==> src/rtl/mem_access_stage.sv <==
// Memory-access pipeline stage: ALU results pass through in one cycle, aligned
// loads/stores stall upstream for LATENCY+1 cycles while the data memory is accessed.
module mem_access_stage #(
    parameter int DEPTH   = 32,
    parameter int LATENCY = 2
) (
    input  logic        clock,
    input  logic        reset,
    input  logic        in_valid,
    input  logic        in_memread,
    input  logic        in_memwrite,
    input  logic        in_regwrite,
    input  logic        in_memtoreg,
    input  logic [4:0]  in_rd,
    input  logic [63:0] in_addr,
    input  logic [63:0] in_wdata,
    input  logic [63:0] in_alu,
    output logic        stall,
    output logic        out_valid,
    output logic        out_regwrite,
    output logic [4:0]  out_rd,
    output logic [63:0] out_wbdata,
    output logic        misalign_err
);

    localparam int IDXW = $clog2(DEPTH);

    typedef enum logic [1:0] {IDLE, ACCESS, RESP} state_t;

    state_t            state_reg, state_next;
    logic [3:0]        count_reg, count_next;

    logic              cap_store_reg;
    logic              cap_memtoreg_reg;
    logic              cap_regwrite_reg;
    logic [4:0]        cap_rd_reg;
    logic [IDXW-1:0]   cap_index_reg;
    logic [63:0]       cap_wdata_reg;
    logic [63:0]       cap_alu_reg;

    logic [63:0]       mem [DEPTH];
    logic [63:0]       rdata_reg;

    logic              mem_op;
    logic              aligned;
    logic              accept_mem;
    logic              unused_addr_bits;

    assign mem_op     = in_memread | in_memwrite;
    assign aligned    = (in_addr[2:0] == 3'b000);
    assign accept_mem = (state_reg == IDLE) && in_valid && mem_op && aligned;
    assign stall      = (state_reg != IDLE);

    // Address bits above the word index are deliberately ignored (wrap-around).
    assign unused_addr_bits = ^in_addr[63:IDXW+3];

    always_comb begin
        state_next = state_reg;
        count_next = count_reg;
        case (state_reg)
            IDLE: begin
                if (accept_mem) begin
                    state_next = ACCESS;
                    count_next = 4'(LATENCY - 1);
                end
            end
            ACCESS: begin
                if (count_reg == 4'd0) begin
                    state_next = RESP;
                end else begin
                    count_next = count_reg - 4'd1;
                end
            end
            RESP: begin
                state_next = IDLE;
            end
            default: begin
                state_next = IDLE;
                count_next = 4'd0;
            end
        endcase
    end

    always_ff @(posedge clock) begin
        if (reset) begin
            state_reg <= IDLE;
            count_reg <= 4'd0;
        end else begin
            state_reg <= state_next;
            count_reg <= count_next;
        end
    end

    // Everything the access needs is frozen at accept so upstream may change freely.
    always_ff @(posedge clock) begin
        if (reset) begin
            cap_store_reg    <= 1'b0;
            cap_memtoreg_reg <= 1'b0;
            cap_regwrite_reg <= 1'b0;
            cap_rd_reg       <= 5'd0;
            cap_index_reg    <= '0;
            cap_wdata_reg    <= 64'd0;
            cap_alu_reg      <= 64'd0;
        end else if (accept_mem) begin
            cap_store_reg    <= in_memwrite;
            cap_memtoreg_reg <= in_memtoreg;
            cap_regwrite_reg <= in_regwrite;
            cap_rd_reg       <= in_rd;
            cap_index_reg    <= in_addr[IDXW+2:3];
            cap_wdata_reg    <= in_wdata;
            cap_alu_reg      <= in_alu;
        end
    end

    // Block RAM with registered read; the read address is stable throughout ACCESS,
    // so rdata_reg holds the addressed word by the time RESP retires.
    always_ff @(posedge clock) begin
        if (!reset && (state_reg == RESP) && cap_store_reg) begin
            mem[cap_index_reg] <= cap_wdata_reg;
        end
        rdata_reg <= mem[cap_index_reg];
    end

    always_ff @(posedge clock) begin
        if (reset) begin
            out_valid    <= 1'b0;
            out_regwrite <= 1'b0;
            out_rd       <= 5'd0;
            out_wbdata   <= 64'd0;
            misalign_err <= 1'b0;
        end else begin
            out_valid    <= 1'b0;
            misalign_err <= 1'b0;
            case (state_reg)
                IDLE: begin
                    if (in_valid && !mem_op) begin
                        out_valid    <= 1'b1;
                        out_regwrite <= in_regwrite;
                        out_rd       <= in_rd;
                        out_wbdata   <= in_alu;
                    end else if (in_valid && !aligned) begin
                        out_valid    <= 1'b1;
                        misalign_err <= 1'b1;
                        out_regwrite <= 1'b0;
                        out_rd       <= in_rd;
                        out_wbdata   <= 64'd0;
                    end
                end
                RESP: begin
                    out_valid    <= 1'b1;
                    out_rd       <= cap_rd_reg;
                    out_regwrite <= cap_store_reg ? 1'b0 : cap_regwrite_reg;
                    out_wbdata   <= (!cap_store_reg && cap_memtoreg_reg) ? rdata_reg : cap_alu_reg;
                end
                default: begin
                end
            endcase
        end
    end

endmodule

==> config.mk <==
export PLATFORM = ihp-sg13g2
export DESIGN_NAME = mem_access_stage
export DESIGN_NICKNAME = d
export VERILOG_FILES = /design/src/rtl/mem_access_stage.sv
export SDC_FILE = /design/constraint.sdc
export NUM_CORES = 2
export LEC_CHECK = 0
export BUFFER_PORTS_ARGS = -buffer_cell sg13g2_buf_2
export CAP_MARGIN = 20
export CELL_PAD_IN_SITES_DETAIL_PLACEMENT = 0
export CELL_PAD_IN_SITES_GLOBAL_PLACEMENT = 2
export CORE_MARGIN = 35
export CORE_UTILIZATION = 50
export CTS_BUF_LIST = sg13g2_buf_2 sg13g2_buf_4 sg13g2_buf_8
export CTS_CLUSTER_SIZE = 7
export DETAILED_ROUTE_END_ITERATION = 16
export PLACE_DENSITY = 0.93
export SLEW_MARGIN = 20
export SYNTH_ARGS = -nofsm -noshare
export SYNTH_HDL_FRONTEND = slang
export SYNTH_SLANG_ARGS = --single-unit
==> constraint.sdc <==
create_clock -name clock -period 2.65 [get_ports clock]
set_input_delay 0.3975 -clock clock [delete_from_list [all_inputs] [get_ports clock]]
set_output_delay 0.3975 -clock clock [all_outputs]
set_load 0.02 [all_outputs]
== After elaboration in Yosys (flattened, before gate mapping) ==
Memories as Yosys holds them, arrays and structs flattened. A register that Yosys moved wholly into a read port is not among the register bits.
Cells that the tools add are included.

* Multipliers: 0
* Reductions and logical operators: 21
* Bitwise gates (word level): 3
* Divide/modulo/power cells: 0
* Shift-type cells: 0
* Magnitude comparators: 0
* Mux-type cells: 22
* $add $sub $neg: 1
* Equal/unequal tests: 6

{| class="wikitable"
|+ Operators with widths
! kind !! number
|-
| $mux W64 || 3
|-
| $pmux W64 S2 || 1
|-
| $pmux W4 S3 || 1
|-
| $mux W5 || 2
|-
| $pmux W5 S2 || 1
|-
| $logic_and A1 B1 Y1 || 8
|-
| $mux W4 || 2
|-
| $mux W1 || 7
|-
| $ne A2 B2 Y1 const B || 3
|-
| $logic_not A1 Y1 || 4
|-
| $logic_not A4 Y1 || 1
|-
| $mux W2 || 2
|-
| $pmux W1 S2 || 2
|-
| $pmux W2 S2 || 1
|-
| $reduce_and A2 Y1 || 2
|-
| $reduce_bool A2 Y1 || 2
|-
| $sub A4 B1 Y4 const B || 1
|-
| $logic_not A3 Y1 || 1
|-
| $ne A3 B1 Y1 const B || 1
|-
| $reduce_and A3 Y1 || 1
|-
| $reduce_or A3 Y1 || 1
|-
| $eq A2 B1 Y1 const B || 1
|-
| $eq A2 B2 Y1 const B || 1
|-
| $logic_not A2 Y1 || 1
|-
| 2 further kinds || 3
|}

* Memories kept: 1
* Register bits after elaboration: 219
* Bits in read-only memories: 0
* Bits in writable memories: 2048
* Output and inout bits: 73
* Bits in latches: 0

{| class="wikitable"
|+ Memory list
! memory !! depth !! bits a word !! rd ports !! clocked after memory_dff !! wr ports !! line !! RTL
|-
| mem || 32 || 64 || 1 || 1 || 1 || 41 || <nowiki>logic [63:0] mem [DEPTH];</nowiki>
|}

== Depth between registers and ports, before layout ==
* Word-level depth: 6
* Mapped depth: 10
* Gate-level depth less buffers: 4

== Worst setup path before layout ==
OpenSTA, ideal clock, no wires.

* Kind: input to register
* Start: input reset
* End: memory mem[16][13]
* Data arrival time: 1.365 ns
* Path buffers: 5
* Setup slack: 1.163 ns
* Stages: 9
* Library setup time: 0.122 ns
* Cells stage by stage: buf_2 -> nand2b_2 -> nor4_2 -> buf_4 -> and3_1 -> buf_1 -> buf_8 -> buf_8 -> mux2_1

* Word-level cells in the longest chain between the ends: 5

{| class="wikitable"
|+ RTL lines
! element !! line !! RTL
|-
| from (decl) || 8 || <nowiki>input logic reset,</nowiki>
|-
| $logic_not A1 Y1 || 118 || <nowiki>if (!reset && (state_reg == RESP) && cap_store_reg) begin</nowiki>
|-
| $logic_and A1 B1 Y1 (2 in a row) || 118 ||
|-
| $mux W1 || 118 ||
|-
| $mux W1 (implied by the code) || 119 || <nowiki>mem[cap_index_reg] <= cap_wdata_reg;</nowiki>
|-
| to (decl) || 41 ||
|}

Every way passes these cells.

== Final worst setup path ==
* Start: register state_reg[0]
* End: memory mem[23][56]

* Word-level cells in the longest chain between the ends: 5

{| class="wikitable"
|+ RTL lines
! element !! line !! RTL
|-
| from (decl) || 30 || <nowiki>state_t state_reg, state_next;</nowiki>
|-
| from (signal assigned) || 89 || <nowiki>state_reg <= state_next;</nowiki>
|-
| $eq A2 B2 Y1 || 118 ||
|-
| $logic_and A1 B1 Y1 (2 in a row) || 118 ||
|-
| $mux W1 || 118 ||
|-
| $mux W1 (implied by the code) || 119 ||
|}

Every way passes these cells.

==> impl_metrics.env <==
export IMPL_max_slew_margin_pct=72.3
export IMPL_failed_checks="fanout limit"
export IMPL_clock_root_buffer="buf_8"
export IMPL_syn_area_mm2=0.202
export IMPL_regMostFlops="mem"
export IMPL_start_kind="flip-flop"
export IMPL_status="finished with violations"
export IMPL_die_w_um=705
export IMPL_cp_required_ns=3.07
export IMPL_clock_latency_ns=0.56
export IMPL_initial_core_util_pct=50.3
export IMPL_viasPerCell=6.09
export IMPL_fin_crit_sh_pct=87.2
export IMPL_avgSynthCellArea_um2=23.7
export IMPL_final_setup_worst_slack_ns=0.338
export IMPL_num_fill_cells=19726
export IMPL_grt_pass1_vias=79231
export IMPL_grt_busiest_layer="Metal2"
export IMPL_fmax_ghz=0.433
export IMPL_p_leak_nw=11900
export IMPL_dp_hpwl_um=340000
export IMPL_hold_violations=0
export IMPL_place_congestion=0.509
export IMPL_fin_cells=12064
export IMPL_yosysWarningCount=1
export IMPL_drt_first_iter_violations=3510
export IMPL_drive_gt1_share_pct=8.08
export IMPL_yosysSeqAreaShare_pct=56.6
export IMPL_yosysTopAreaCellShare_pct=56.6
export IMPL_vias=73414
export IMPL_end_kind="flip-flop"
export IMPL_core_mm2=0.401
export IMPL_use_metal4_pct=0.305
export IMPL_ys_flop_type="dfrbpq_1"
export IMPL_clock_path_buffers=4
export IMPL_synth_seq_cells=2331
export IMPL_hp_class="primary input to flip-flop"
export IMPL_cts_made_buffers=414
export IMPL_crit_type="flip-flop to flip-flop"
export IMPL_syn_inst=8509
export IMPL_synth_common_cells="mux2_1 (3141), dfrbpq_1 (2331), nand3_1 (907)"
export IMPL_seqCellArea_mm2=0.114
export IMPL_pwr_share_comb_pct=2.1
export IMPL_drv_slew=0
export IMPL_port_buffers=220
export IMPL_dp_slack_ns=0.289
export IMPL_maxCapViolations=0
export IMPL_die_area_mm2=0.497
export IMPL_metal3_usage_pct=20.1
export IMPL_synthMostInstantiatedCell="mux2_1"
export IMPL_fin_tns_setup_ns=0
export IMPL_ios=277
export IMPL_wl_um=452000
export IMPL_grt_ovfl_total=0
export IMPL_rows=167
export IMPL_tapCellCount=0
export IMPL_tightest_slew_ns=0.695
export IMPL_grtUsagemetal2_pct=25.7
export IMPL_dp_cells=11465
export IMPL_crit_fanout=8
export IMPL_cts_sinks=2331
export IMPL_clkSlewWorstSetupHoldPaths_ns=0.03
export IMPL_area_delta_synth_final_pct=15.9
export IMPL_rsz0062_at_grt="no"
export IMPL_finalSetupViolations=0
export IMPL_clkPwrFrac_pct=30.9
export IMPL_die_y_um=705
export IMPL_switching_share_pct=14.8
export IMPL_firstDrtPassIters=5
export IMPL_largest_register_ffs=2048
export IMPL_antenna_found_initial=4
export IMPL_multiInputGateArea_mm2=0.0761
export IMPL_cts_tree="done"
export IMPL_seq_power_share_pct=67.0
export IMPL_drc_errors=0
export IMPL_power_density_mw_per_mm2=305
export IMPL_power_switching_w=0.0106
export IMPL_fanout_violations=2
export IMPL_cts_resized=0
export IMPL_grt_max_degree=17
export IMPL_yosysTopAreaCell="dfrbpq_1"
export IMPL_worst_ep_arrival_time_ns=2.73
export IMPL_grt_pass1_wl_um=654000
export IMPL_max_vdd_ir_drop_mv=17.3
export IMPL_fin_crit_ns=2.31
export IMPL_post_drt_wl_per_cell_um=37.5
export IMPL_synth_cell_types=33
export IMPL_nets=12227
export IMPL_p_int_w=0.0608
export IMPL_cts_htree_levels=6
export IMPL_grt_usage_pct=11.4
export IMPL_ys_top_cells_by_area="dfrbpq_1 (57%), mux2_1 (28%), nand3_1 (4.1%), buf_8 (1.9%), buf_2 (1.6%)"
export IMPL_antenna_left=0
export IMPL_worst_clock_skew_ns=0.0286
==> critical path, cell delays in order (launching register included) <==
cell and delay [ns]:
dfrbpq_1 0.24, nor2b_2 0.24, nand4_1 0.47, nor2_2 0.50
buf_2 0.27, buf_2 0.24, mux2_1 0.21
==> what timing repair did <==
action                                 in CTS  in global routing
hold buffers                              142                  0
setup buffers                               0                  0
endpoints found under the hold margin     166                  0
==> power by group through the flow <==
stage,registers [W],clock network (W),logic (W)
4_1_cts,0.0478,0.0220,0.00142
2_1_floorplan,0.0483,0,0.000844
3_3_place_gp,0.0482,0,0.00127
3_5_place_dp,0.0482,0,0.00128
6_report,0.0478,0.0221,0.00149
5_1_grt,0.0478,0.0233,0.00166
==> logic make-up (layout without fill, tap and decap cells) <==
logic type	Yosys count	count (layout)	share of synthesized area, %
flops	2331	2331	56.6
compound gates	293	293	1.69
mux	3141	3141	28.3
buf+inv	1040	2261	5.68
other cells	1	2335	0.00360
simple gates	1703	1703	7.76
==> metrics by stage <==
step / area (um^2) / utilization, % / hold slack [ns] / power, W
after CTS: 234000 / 58.3 / 0.00269 / 0.0712
after floorplan: 219000 / - / 0.270 / 0.0491
after detailed placement: 221000 / 55.1 / 0.291 / 0.0495
final: 234000 / 58.3 / 0.121 / 0.0713
after global placement: 221000 / 55.1 / 0.282 / 0.0495
after global routing: 234000 / 58.3 / 0.00308 / 0.0727
==> area by class of cell <==
class,instances,share of cell area (%)
multi-input cells,5137,32.5
clock buffers,453,4.57
tie cells,2331,7.23
repair buffers,1731,6.66
inverters,77,0.179
diodes,4,0.00931
flip-flops and latches,2331,48.8
==> layer usage <==
metal,wire (um),part of all wire (%)
Metal5,53,0.012
Metal4,10800,2.4
Metal3,218000,48
Metal2,223000,49
==> path summary, 6_finish.rpt <==
path	startpoint	to	slack [ns]	cells after the start
max	state_reg[0]	mem[23][56]	0.34	6
min	in_wdata[23]	cap_wdata_reg[23]	0.12	3
min reg2reg	cap_alu_reg[12]	cap_alu_reg[12]	0.30	2
max reg2reg	state_reg[0]	mem[23][56]	0.34	6
==> cells in the final DEF (no fill, tap or decap), types with 77 or more instances in the layout <==
cell / count
tiehi: 2331
nand2_1: 407
a221oi_1: 135
nand3_1: 907
buf_2: 398
inv_1: 77
buf_1: 1098
buf_8: 487
dlygate4sd3_1: 142
nand4_1: 254
mux2_1: 3141
dfrbpq_1: 2331
a21oi_1: 145
(Power assumes the default switching activity.)
